File: config.mk
export PLATFORM = ihp-sg13g2
export DESIGN_NAME = vector_mem_sequencer_flat
export DESIGN_NICKNAME = d
export VERILOG_FILES = /design/src/rtl/vector_mem_pkg.sv /design/src/rtl/vector_mem_sequencer_if.sv /design/src/rtl/vector_mem_sequencer_lane_beat_counter.sv /design/src/rtl/vector_mem_sequencer.sv /design/src/flat_wrapper.sv
export SDC_FILE = /design/constraint.sdc
export NUM_CORES = 1
export LEC_CHECK = 0
export BUFFER_PORTS_ARGS = -buffer_cell sg13g2_buf_2
export CAP_MARGIN = 5
export CORE_UTILIZATION = 50
export DETAILED_ROUTE_END_ITERATION = 12
export GPL_TIMING_DRIVEN = 1
export PLACE_DENSITY = 0.79
export SLEW_MARGIN = 20
export SYNTH_ARGS = -nofsm -noshare
export SYNTH_HDL_FRONTEND = slang
export SYNTH_SLANG_ARGS = --single-unit
File: constraint.sdc
create_clock -name clk -period 1.9 [get_ports clk]
set_clock_uncertainty 0.05 [all_clocks]
set_input_delay 0.095 -clock clk [delete_from_list [all_inputs] [get_ports clk]]
set_output_delay 0.095 -clock clk [all_outputs]
set_load 0.02 [all_outputs]
File: src/rtl/vector_mem_pkg.sv
// Shared types and helpers for the vector memory sequencer.
package vector_mem_pkg;

    typedef enum logic [2:0] {
        IDLE,
        LOAD,
        DRAIN,
        STORE,
        DONE
    } seq_state_e;

    // Beat counter width for a given lane count.
    function automatic int beat_w(int lanes);
        return (lanes > 1) ? $clog2(lanes) : 1;
    endfunction

    // LSB position of a lane inside a packed vector.
    function automatic int unsigned lane_lsb(int unsigned lane, int unsigned width);
        return lane * width;
    endfunction

endpackage

File: src/rtl/vector_mem_sequencer_if.sv
// Single-port scalar data memory bus driven by the sequencer.
interface vector_mem_sequencer_if #(
    parameter int ADDR_WIDTH = 16,
    parameter int DATA_WIDTH = 8
);
    logic [ADDR_WIDTH-1:0] memAddr;
    logic                  memWriteEnable;
    logic [DATA_WIDTH-1:0] memWriteData;
    logic [DATA_WIDTH-1:0] memReadData;

    modport master (
        output memAddr, memWriteEnable, memWriteData,
        input  memReadData
    );

    modport slave (
        input  memAddr, memWriteEnable, memWriteData,
        output memReadData
    );
endinterface

File: src/rtl/vector_mem_sequencer_lane_beat_counter.sv
// Beat counter walking the lanes of one vector access.
module lane_beat_counter
    import vector_mem_pkg::*;
#(
    parameter int LANES = 4,
    localparam int BW   = beat_w(LANES)
) (
    input  logic          clk,
    input  logic          reset,
    input  logic          clear,
    input  logic          enable,
    output logic [BW-1:0] beat,
    output logic          last
);
    always_ff @(posedge clk) begin
        if (reset || clear) begin
            beat <= '0;
        end else if (enable) begin
            beat <= beat + BW'(1);
        end
    end

    assign last = (beat == BW'(LANES - 1));
endmodule

File: src/rtl/vector_mem_sequencer.sv
// Serialises a vector load/store into single-element memory beats and stalls M meanwhile.
module vector_mem_sequencer
    import vector_mem_pkg::*;
#(
    parameter int LANES      = 4,
    parameter int DATA_WIDTH = 8,
    parameter int ADDR_WIDTH = 16
) (
    input  logic                        clk,
    input  logic                        reset,
    input  logic                        startLoadM,
    input  logic                        startStoreM,
    input  logic [ADDR_WIDTH-1:0]       baseAddrM,
    input  logic [LANES*DATA_WIDTH-1:0] storeDataM,
    vector_mem_sequencer_if.master      mem,
    output logic                        stallM,
    output logic [LANES*DATA_WIDTH-1:0] loadDataWB,
    output logic                        loadValidWB,
    output logic                        busy
);
    localparam int BW = beat_w(LANES);

    seq_state_e                  state;
    logic [ADDR_WIDTH-1:0]       base;
    logic [LANES*DATA_WIDTH-1:0] store_vec;
    logic                        is_load;
    logic [BW-1:0]               beat;
    logic [BW-1:0]               prev_beat;
    logic                        last_beat;

    lane_beat_counter #(.LANES(LANES)) u_beat (
        .clk    (clk),
        .reset  (reset),
        .clear  (state == IDLE),
        .enable ((state == LOAD) || (state == STORE)),
        .beat   (beat),
        .last   (last_beat)
    );

    // Read data lags the address by one cycle, so a load beat fills the previous lane.
    assign prev_beat = beat - BW'(1);

    always_ff @(posedge clk) begin
        if (reset) begin
            state      <= IDLE;
            base       <= '0;
            store_vec  <= '0;
            is_load    <= 1'b0;
            loadDataWB <= '0;
        end else begin
            case (state)
                IDLE: begin
                    if (startLoadM) begin
                        base    <= baseAddrM;
                        is_load <= 1'b1;
                        state   <= LOAD;
                    end else if (startStoreM) begin
                        base      <= baseAddrM;
                        store_vec <= storeDataM;
                        is_load   <= 1'b0;
                        state     <= STORE;
                    end
                end
                LOAD: begin
                    if (beat != '0)
                        loadDataWB[lane_lsb(32'(prev_beat), DATA_WIDTH) +: DATA_WIDTH] <= mem.memReadData;
                    if (last_beat) state <= DRAIN;
                end
                DRAIN: begin
                    loadDataWB[(LANES-1)*DATA_WIDTH +: DATA_WIDTH] <= mem.memReadData;
                    state <= DONE;
                end
                STORE: begin
                    if (last_beat) state <= DONE;
                end
                DONE:    state <= IDLE;
                default: state <= IDLE;
            endcase
        end
    end

    always_comb begin
        stallM             = 1'b0;
        mem.memAddr        = '0;
        mem.memWriteEnable = 1'b0;
        mem.memWriteData   = '0;
        case (state)
            IDLE:  stallM = startLoadM | startStoreM;
            LOAD: begin
                stallM      = 1'b1;
                mem.memAddr = base + ADDR_WIDTH'(beat);
            end
            DRAIN: stallM = 1'b1;
            STORE: begin
                stallM             = 1'b1;
                mem.memAddr        = base + ADDR_WIDTH'(beat);
                mem.memWriteEnable = 1'b1;
                mem.memWriteData   = store_vec[lane_lsb(32'(beat), DATA_WIDTH) +: DATA_WIDTH];
            end
            default: stallM = 1'b0;
        endcase
    end

    assign loadValidWB = (state == DONE) && is_load;
    assign busy        = (state != IDLE);
endmodule

File: src/flat_wrapper.sv
// flat-port wrapper written by rule: the top's interface ports become plain ports
module vector_mem_sequencer_flat import vector_mem_pkg::*;
#(
    parameter int LANES      = 4,
    parameter int DATA_WIDTH = 8,
    parameter int ADDR_WIDTH = 16
)
  (clk, reset, startLoadM, startStoreM, baseAddrM, storeDataM, stallM, loadDataWB, loadValidWB, busy, mem_memAddr, mem_memWriteEnable, mem_memWriteData, mem_memReadData);
  vector_mem_sequencer_if #(.ADDR_WIDTH(ADDR_WIDTH), .DATA_WIDTH(DATA_WIDTH)) mem_i ();
  input  logic clk;
  input  logic reset;
  input  logic startLoadM;
  input  logic startStoreM;
  input  logic [ADDR_WIDTH-1:0] baseAddrM;
  input  logic [LANES*DATA_WIDTH-1:0] storeDataM;
  output logic stallM;
  output logic [LANES*DATA_WIDTH-1:0] loadDataWB;
  output logic loadValidWB;
  output logic busy;
  output wire logic [$bits(mem_i.memAddr)-1:0] mem_memAddr;
  output wire logic [$bits(mem_i.memWriteEnable)-1:0] mem_memWriteEnable;
  output wire logic [$bits(mem_i.memWriteData)-1:0] mem_memWriteData;
  input wire logic [$bits(mem_i.memReadData)-1:0] mem_memReadData;
  assign mem_memAddr = mem_i.memAddr;
  assign mem_memWriteEnable = mem_i.memWriteEnable;
  assign mem_memWriteData = mem_i.memWriteData;
  assign mem_i.memReadData = mem_memReadData;
  vector_mem_sequencer #(.LANES(LANES), .DATA_WIDTH(DATA_WIDTH), .ADDR_WIDTH(ADDR_WIDTH)) u_core (.clk(clk), .reset(reset), .startLoadM(startLoadM), .startStoreM(startStoreM), .baseAddrM(baseAddrM), .storeDataM(storeDataM), .mem(mem_i), .stallM(stallM), .loadDataWB(loadDataWB), .loadValidWB(loadValidWB), .busy(busy));
endmodule
==> summary.md, run 1 <==
| Metric | Value |
|---|---|
| Number of diodes | `0` |
| CP required | `between 1.5 and 2 ns` |
| Area Growth Syn to Fin | `35.97%` |
| Die Height | `164.9 um` |
| DRC Markers | `0` |
| Drt pass-1 iters | `4` |
| Flop2flop setup slack | `between 0.4 and 0.5 ns` |
| Dpl hpwl | `13.73 mm` |
| Power share of the clock group | `0.272` |
| Pins Over Slew Limit | `0` |
| WL per Instance | `approximately 23 um` |
| Root Buffer | `buf_4` |
| Clock sinks | `86` |
| Largest net degree at the start of global routing | `17` |
| Worst slew pin tran | `0.3330 ns` |
| IR drop worst, VDD | `about 4.9 mV` |
| Post-CTS sizing | `0` |
| First-pass GRT wire length | `about 29 mm` |
| Core box area | `16170 um^2` |
| Initial Utilization | `0.5217` |
| Die width | `~160 um` |
| CTS H-tree depth | `4` |
| Buffers on Ports | `about 120` |
| Seq pwr share | `0.621` |
| P_int | `approximately 0.0034 W` |
| Most frequent cells in the layout | `buf_2 (121), nand2_1 (116), dfrbpq_1 (86), tiehi (86), dlygate4sd3_1 (60)` |
| Vias per cell | `between 5 and 6` |
| Max Freq | `584.1 MHz` |
| CTS tree | `built` |
| Vias in the first global route | `~4400` |
| Cell taking the most area after synthesis | `dfrbpq_1` |
| Synthesized flop and latch total | `86` |
| Mapped Cells | `~500` |
| Iteration-0 DRC Markers | `between 200 and 250` |
| Metal4 Routed Length | `around 320 um` |
| Placer Congestion | `0.5273` |
| Yosys warning count | `1` |
| Failing checks | `fanout limit` |
| Final worst-path cycle share | `0.9010` |
| Switching share of power | `0.1812` |
| CTS Buf Count | `17` |
| Final #Nets | `850` |
| Util after Layout | `0.7093` |
| RSZ-0062 raised after global routing | `no` |
| Max Root-Sink Buffers | `2` |
| Die area | `about 27000 um^2` |
| Pwr dens | `~360 nW/um^2` |
| Setup violators final | `0` |
| Critical Path AT | `roughly 1.6 ns` |
| Grt total ovfl | `0` |
| Critical path peak fanout | `7` |
| Share of Yosys cell area claimed by the top area cell type | `0.4996` |
| Num rows | `33` |
| Boundary Pins | `between 100 and 150` |
| Crit. End Element | `output port` |
| Post-Route WL | `between 15 and 20 mm` |
| Comb power frac | `0.107` |
| Max-cap violations | `0` |
| Final TNS setup | `0 ns` |
| Unique masters post-synth | `33` |
| DR vias | `4154` |
| Post-synthesis sequential area ratio | `0.4996` |
| Slew margin rel. | `0.8672` |
| Clock latency on the worst-skew pair | `roughly 0.33 ns` |
| LEAKAGE | `~380 nW` |
| Mapped Area | `8433 um^2` |
| Status | `complete, but fails checks` |
| HP Class | `flip-flop to flip-flop` |
| Max-fanout violation count | `1` |
| CP Launch Type | `flip-flop` |
| Share of layout cells above drive strength 1 | `0.2594` |
| Hold Vio Cnt, Final | `0` |
| Metal2 wire length | `~11 mm` |
| Routed Antenna Nets | `0` |
| Gr usage total | `0.09252` |
| Fillers | `~730` |
| Tapcell count | `0` |
| Antenna violations before repair | `0` |
| Fin crit period | `1.712 ns` |
| Clock transition at path regs | `around 0.040 ns` |
| Syn avg cell area | `16.97 um^2` |
| Routed length on Metal3 | `~6.9 mm` |
| Worst setup path class | `flip-flop to output port` |
| Most common cell after layout, fill and taps aside | `buf_2` |
| Sw Pwr | `0.0007538 W` |
| Synth top area cells | `dfrbpq_1 (50%), nand2_1 (10%), a21oi_1 (6.0%)` |
==> metal layers <==
layer   part of all wire  global-route usage  up-vias
Metal5                 0                   0        -
Metal1                 -                   -     2230
Metal3              0.38              0.1278       62
Metal4             0.018           0.0008420        0
Metal2              0.60              0.2558     1862
==> registers in the layout (all words and copies together), names as in the netlist <==
| register | cells |
|---|---|
| u_core.is_load | 1 |
| u_core.state | 3 |
| u_core.store_vec | 32 |
| u_core.u_beat.beat | 2 |
| u_core.loadDataWB | 32 |
| u_core.base | 16 |
==> power by group through the flow <==
stage          clock network [W]  logic [W]  registers [W]
6_report                 0.00113   0.000445        0.00258
5_1_grt                  0.00123   0.000489        0.00259
4_1_cts                  0.00116   0.000441        0.00258
3_5_place_dp                   0   0.000363        0.00261
3_3_place_gp                   0   0.000356        0.00261
2_1_floorplan                  0   0.000253        0.00260
==> final cells by class <==
cell class                 count  area, um^2  share of cell area
clock inverter                10       54.43            0.004747
clock buffer                  17       391.9             0.03418
inverter                      12       70.76            0.006171
timing repair buffer         227        2411              0.2103
sequential                    86        4213              0.3674
tie                           86       624.2             0.05443
multi-input combinational    360        3701              0.3228
==> path summary, 6_finish.rpt <==
| check | end | start | depth (start not counted) |
|---|---|---|---|
| max reg2reg | u_core.store_vec[12]$_SDFFE_PP0P_ | u_core.state[1]$_SDFFE_PP0P_ | 7 |
| max | mem_memWriteData[6] | u_core.u_beat.beat[1]$_SDFFE_PP0P_ | 5 |
| min reg2reg | u_core.loadDataWB[25]$_SDFFE_PP0P_ | u_core.loadDataWB[25]$_SDFFE_PP0P_ | 2 |
| min | u_core.loadDataWB[25]$_SDFFE_PP0P_ | u_core.loadDataWB[25]$_SDFFE_PP0P_ | 2 |
==> what timing repair did <==
item / CTS / global route
setup buffers: 0 / 2
endpoints found under the setup margin: 0 / 2
hold buffers: 60 / 0
endpoints found under the hold margin: 84 / 0
==> critical path, cell delays in order, from the launching register on <==
cell and delay, ns:
dfrbpq_1 0.26, buf_1 0.29, buf_1 0.23, mux4_1 0.26
nor2b_1 0.08, buf_2 0.11
==> cells in the mapped netlist <==
master	instances
a21o_1	1
a21oi_1	56
a21oi_2	31
a22oi_1	2
and2_1	9
and3_1	2
and4_1	3
buf_1	19
buf_16	2
buf_2	13
buf_8	4
dfrbpq_1	86
inv_1	11
inv_4	1
mux2_1	9
mux4_1	8
nand2_1	116
nand2_2	30
nand2b_1	24
nand2b_2	1
nand3_1	3
nand4_1	1
nor2_1	17
nor2b_1	9
nor3_1	12
nor3_2	4
nor4_1	4
nor4_2	1
o21ai_1	6
or3_1	4
or3_2	1
tiehi	1
xnor2_1	6
==> through the flow <==
stage | cell area [um^2] | hold slack, ns | total power, W | setup WS (ns) | cells
CTS | 11450 | 0.2390 | 0.004178 | 0.08730 | 796
global route | 11470 | 0.2314 | 0.004303 | 0.05410 | 798
floorplan | 9050 | 0.1442 | 0.002852 | 0.7028 | 582
global placement | 10030 | 0.2119 | 0.002961 | 0.4966 | 709
detailed placement | 10030 | 0.2158 | 0.002972 | 0.4248 | 709
finish | 11470 | 0.2489 | 0.004159 | 0.1881 | 798
==> cell families after synthesis <==
| group | count (synthesis) | synth area share |
|---|---|---|
| AND/OR/NAND/NOR | 241 | 0.2489 |
| other | 1 | 0.0008606 |
| AO/OA/AOI/OAI | 96 | 0.1241 |
| multiplexers | 17 | 0.05551 |
| XOR/XNOR | 6 | 0.01033 |
| buffers and inverters | 50 | 0.06067 |
| flip-flops | 86 | 0.4996 |
Note: power is estimated with default switching activity, not from simulation.
==> run 2: changes to the inputs <==
Clock period 1.9 ns to 1.7 ns, I/O delays scaled along.
==> summary.md, run 2 (synthesized netlist as in run 1, its figures left out) <==
| Metric | Value |
|---|---|
| RSZ-0062 raised after global routing | `no` |
| Routing usage on Metal4 | `0.0005052` |
| IR drop worst, VDD | `around 6.4 mV` |
| Fin crit period | `1.603 ns` |
| DRC Markers | `0` |
| Max-fanout violation count | `1` |
| Num rows | `33` |
| Critical Path AT | `~1.5 ns` |
| Number of diodes | `0` |
| Die Height | `164.9 um` |
| Initial Utilization | `0.5217` |
| CP Launch Type | `flip-flop` |
| Pwr dens | `403.1 nW/um^2` |
| Antenna violations before repair | `0` |
| Vias per cell | `~5.3` |
| CP required | `about 1.6 ns` |
| Worst slew pin tran | `0.3744 ns` |
| Drt pass-1 iters | `4` |
| Tapcell count | `0` |
| LEAKAGE | `about 360 nW` |
| Gr usage total | `0.09138` |
| Max Root-Sink Buffers | `2` |
| Area Growth Syn to Fin | `37.05%` |
| Slew margin rel. | `0.8507` |
| Core box area | `16170 um^2` |
| PnR worst setup slack | `between 0.09 and 0.1 ns` |
| Grt total ovfl | `0` |
| CTS H-tree depth | `4` |
| Clock latency on the worst-skew pair | `0.33 ns` |
| WL per Instance | `around 23 um` |
| Flop2flop setup slack | `0.28 ns` |
| Dpl hpwl | `approximately 14 mm` |
| Max Freq | `623.8 MHz` |
| Status | `complete, but fails checks` |
| Die area | `between 20000 and 30000 um^2` |
| Failing checks | `fanout limit` |
| Hold Vio Cnt, Final | `0` |
| Clock sinks | `86` |
| Pre-CTS WS | `0.3204 ns` |
| Vias in the first global route | `roughly 4300` |
| Grt peak-use layer | `Metal2` |
| Max-cap violations | `0` |
| Most frequent cells in the layout | `buf_2 (125), nand2_1 (115), tiehi (86)` |
| Post-Route WL | `~18 mm` |
| Pins Over Slew Limit | `0` |
| Final worst-path cycle share | `0.9430` |
| Most common cell after layout, fill and taps aside | `buf_2` |
| Buffers on Ports | `around 120` |
| HP Class | `primary input to flip-flop` |
| DR vias | `4219` |
| Root Buffer | `buf_4` |
| Die width | `between 150 and 200 um` |
| GR Util Metal3 | `0.1259` |
| Final #Nets | `851` |
| Crit. End Element | `output port` |
| Clock transition at path regs | `approximately 0.03 ns` |
| Worst setup path class | `flip-flop to output port` |
| Iteration-0 DRC Markers | `roughly 200` |
| Final TNS setup | `0 ns` |
| Critical path peak fanout | `8` |
| Largest net degree at the start of global routing | `17` |
| Boundary Pins | `120` |
| Placer Congestion | `approximately 0.53` |
| First-pass GRT wire length | `28.05 mm` |
| Biggest regs | `u_core.loadDataWB x32, u_core.store_vec x32, u_core.base x16` |
| Global-route Metal2 utilization | `0.2533` |
| Share of layout cells above drive strength 1 | `0.2741` |
| CTS tree | `built` |
| Setup violators final | `0` |
| CTS Buf Count | `17` |
| Routed Antenna Nets | `0` |
run 2: timing repair:
action                                  CTS  global route
cloned                                    0             0
resized for setup                         1             6
pin swaps                                 1             0
hold buffers                             60             0
endpoints found under the setup margin    5            18
hold endpoints to repair                 82             0
setup buffers                             2             0
run 2: critical path: stages, from the launching register on:
cell	delay, ns
dfrbpq_1	0.19
buf_1	0.17
nand2b_2	0.15
buf_1	0.18
buf_1	0.17
nor2_1	0.05
mux2_1	0.12
buf_2	0.10
run 2: layer usage:
| layer | routed length [um] | part of all wire |
|---|---|---|
| Metal2 | 10470 | 0.58 |
| Metal3 | 6937 | 0.38 |
| Metal4 | 673 | 0.037 |
| Metal5 | 0 | 0 |
run 2: worst paths after layout:
check                                                   startpoint                            endpoint  cells after the start
worst min register to register  u_core.loadDataWB[24]$_SDFFE_PP0P_  u_core.loadDataWB[24]$_SDFFE_PP0P_                      2
worst min-delay path                                 storeDataM[9]    u_core.store_vec[9]$_SDFFE_PP0P_                      4
worst max-delay path                  u_core.state[2]$_SDFFE_PP0P_                      mem_memAddr[9]                      7
worst max register to register        u_core.state[1]$_SDFFE_PP0P_   u_core.store_vec[11]$_SDFFE_PP0P_                      6
run 2: through the flow:
stage / power, W / area [um^2] / utilization / hold slack [ns] / instances
6_report: 0.004658 / 11560 / 0.7149 / 0.2451 / 799
5_1_grt: 0.004814 / 11560 / 0.7149 / 0.2242 / 799
4_1_cts: 0.004676 / 11540 / 0.7136 / 0.2272 / 799
3_5_place_dp: 0.003333 / 10080 / 0.6238 / 0.1952 / 710
3_3_place_gp: 0.003320 / 10080 / 0.6238 / 0.1927 / 710
2_1_floorplan: 0.003188 / 9050 / - / 0.1342 / 582
run 2: area by class of cell:
cell class              instances  area [um^2]
clock buffers                  17        391.9
clock inverters                10        54.43
fillers                       765         4609
inverters                      12        70.76
multi-input cells             360         3720
flip-flops and latches         86         4215
tie cells                      86        624.2
repair buffers                228         2482
run 2: power by group:
part	internal [W]	total [W]	switching (W)
combinational	0.000246	0.000509	0.000263
clock	0.000727	0.00126	0.000536
sequential	0.00284	0.00289	0.0000427
==> run 3: changes to the inputs <==
Clock period 1.7 ns to 1.65 ns, I/O delays scaled along.
==> summary.md, run 3 (synthesized netlist as in run 1, its figures left out) <==
| Metric | Value |
|---|---|
| Failing checks | `fanout limit` |
| Core box area | `roughly 16000 um^2` |
| Slew margin rel. | `0.8718` |
| Boundary Pins | `120` |
| Post-Route WL | `about 18 mm` |
| Pins Over Slew Limit | `0` |
| Grt total ovfl | `0` |
| Initial Utilization | `0.5217` |
| Worst Hold Path Cells | `4` |
| Worst slew pin tran | `around 0.32 ns` |
| Routed Antenna Nets | `0` |
| Status | `complete, but fails checks` |
| Vias in the first global route | `about 4400` |
| Pwr dens | `~420 nW/um^2` |
| Placer Congestion | `0.5090` |
| CTS Buf Count | `17` |
| Worst setup path class | `flip-flop to output port` |
| Iteration-0 DRC Markers | `between 150 and 200` |
| Reg2Reg Depth | `6` |
| Antenna violations before repair | `0` |
| Area Growth Syn to Fin | `36.92%` |
| CTS H-tree depth | `4` |
| Root Buffer | `buf_4` |
| Clock latency on the worst-skew pair | `0.33 ns` |
| IR drop worst, VDD | `roughly 10 mV` |
| Dpl hpwl | `between 10 and 15 mm` |
| Most frequent cells in the layout | `buf_2 (131), nand2_1 (115), tiehi (86)` |
| First-pass GRT wire length | `around 29 mm` |
| Die area | `27180 um^2` |
| Buffers on Ports | `around 120` |
| Critical Path AT | `between 1 and 1.5 ns` |
| CTS tree | `built` |
| CP Launch Type | `flip-flop` |
| Largest net degree at the start of global routing | `17` |
| Critical path peak fanout | `5` |
| Die width | `between 150 and 200 um` |
| Fin crit period | `~1.5 ns` |
| Hold Vio Cnt, Final | `0` |
| Final #Nets | `between 800 and 900` |
| Gr usage total | `0.09289` |
| Crit. End Element | `output port` |
| Share of layout cells above drive strength 1 | `0.2781` |
| Vias per cell | `5.330` |
| Clock transition at path regs | `~0.03 ns` |
| Tapcell count | `0` |
| Util after Layout | `0.7143` |
| LEAKAGE | `between 300 and 400 nW` |
| WL per Instance | `22.97 um` |
| Number of diodes | `0` |
| Die Height | `roughly 160 um` |
| Max Freq | `~650 MHz` |
| Setup violators final | `0` |
| Num rows | `33` |
| HP Class | `primary input to flip-flop` |
| Most common cell after layout, fill and taps aside | `buf_2` |
| Drt pass-1 iters | `5` |
| Max-cap violations | `0` |
| Max Root-Sink Buffers | `2` |
| Max-fanout violation count | `1` |
| Clock sinks | `between 80 and 90` |
| DRC Markers | `0` |
| Biggest regs | `u_core.loadDataWB x32, u_core.store_vec x32, u_core.base x16` |
| Final worst-path cycle share | `0.9323` |
| Final Power | `about 0.0048 W` |
| CP required | `1.52 ns` |
| DR vias | `approximately 4300` |
-- run 3: cell types whose count changed in the layout (fill, tap and decap cells not counted), sizes merged --
cell	delta
buf	+3
-- run 3: routing by layer --
metal | vias to the layer above | wire (um) | track usage
Metal1 | 2233 | - | -
Metal2 | 1922 | 10730 | 0.2578
Metal3 | 120 | 6943 | 0.1265
Metal4 | 0 | 749 | 0.002189
Metal5 | - | 0 | 0
-- run 3: final timing paths --
kind,startpoint,endpoint,slack [ns]
worst max-delay path,u_core.base[6]$_SDFFE_PP0P_,mem_memAddr[13],0.11
worst min-delay path,storeDataM[26],u_core.store_vec[26]$_SDFFE_PP0P_,0.24
worst max register to register,u_core.state[1]$_SDFFE_PP0P_,u_core.store_vec[12]$_SDFFE_PP0P_,0.18
worst min register to register,u_core.loadDataWB[18]$_SDFFE_PP0P_,u_core.loadDataWB[18]$_SDFFE_PP0P_,0.25
-- run 3: cell type report --
| type | instances | area (um^2) |
|---|---|---|
| clock inverters | 10 | 54.43 |
| fillers | 746 | 4619 |
| multi-input cells | 360 | 3732 |
| clock buffers | 17 | 391.9 |
| tie cells | 86 | 624.2 |
| repair buffers | 231 | 2459 |
| flip-flops and latches | 86 | 4215 |
| inverters | 12 | 70.76 |
-- run 3: critical path, cell delays in order, from the launching register on --
cell	delay, ns
dfrbpq_1	0.22
and4_1	0.22
nand2_1	0.10
nor4_1	0.23
mux2_1	0.21
buf_2	0.10
-- run 3: what timing repair did --
item / CTS / global route
setup buffers: 0 / 3
endpoints found under the hold margin: 84 / 0
endpoints found under the setup margin: 8 / 24
gates cloned: 0 / 0
resized for setup: 2 / 12
pin swaps: 0 / 2
hold buffers: 60 / 0
-- run 3: stage by stage --
stage / TNS [ns] / hold slack, ns / std cells / cell area, um^2 / setup WS (ns)
floorplan: 0 / 0.1317 / 582 / 9050 / 0.4528
global placement: 0 / 0.1997 / 712 / 10050 / 0.3190
detailed placement: 0 / 0.2025 / 712 / 10050 / 0.2524
CTS: -0.05894 / 0.2177 / 799 / 11480 / -0.02648
global route: -0.02120 / 0.2067 / 802 / 11550 / -0.005927
finish: 0 / 0.2394 / 802 / 11550 / 0.1116
-- run 3: report_power, final --
group,internal [W],switching [W]
Sequential,0.00293,0.0000431
Clock,0.000749,0.000557
Combinational,0.000248,0.000276
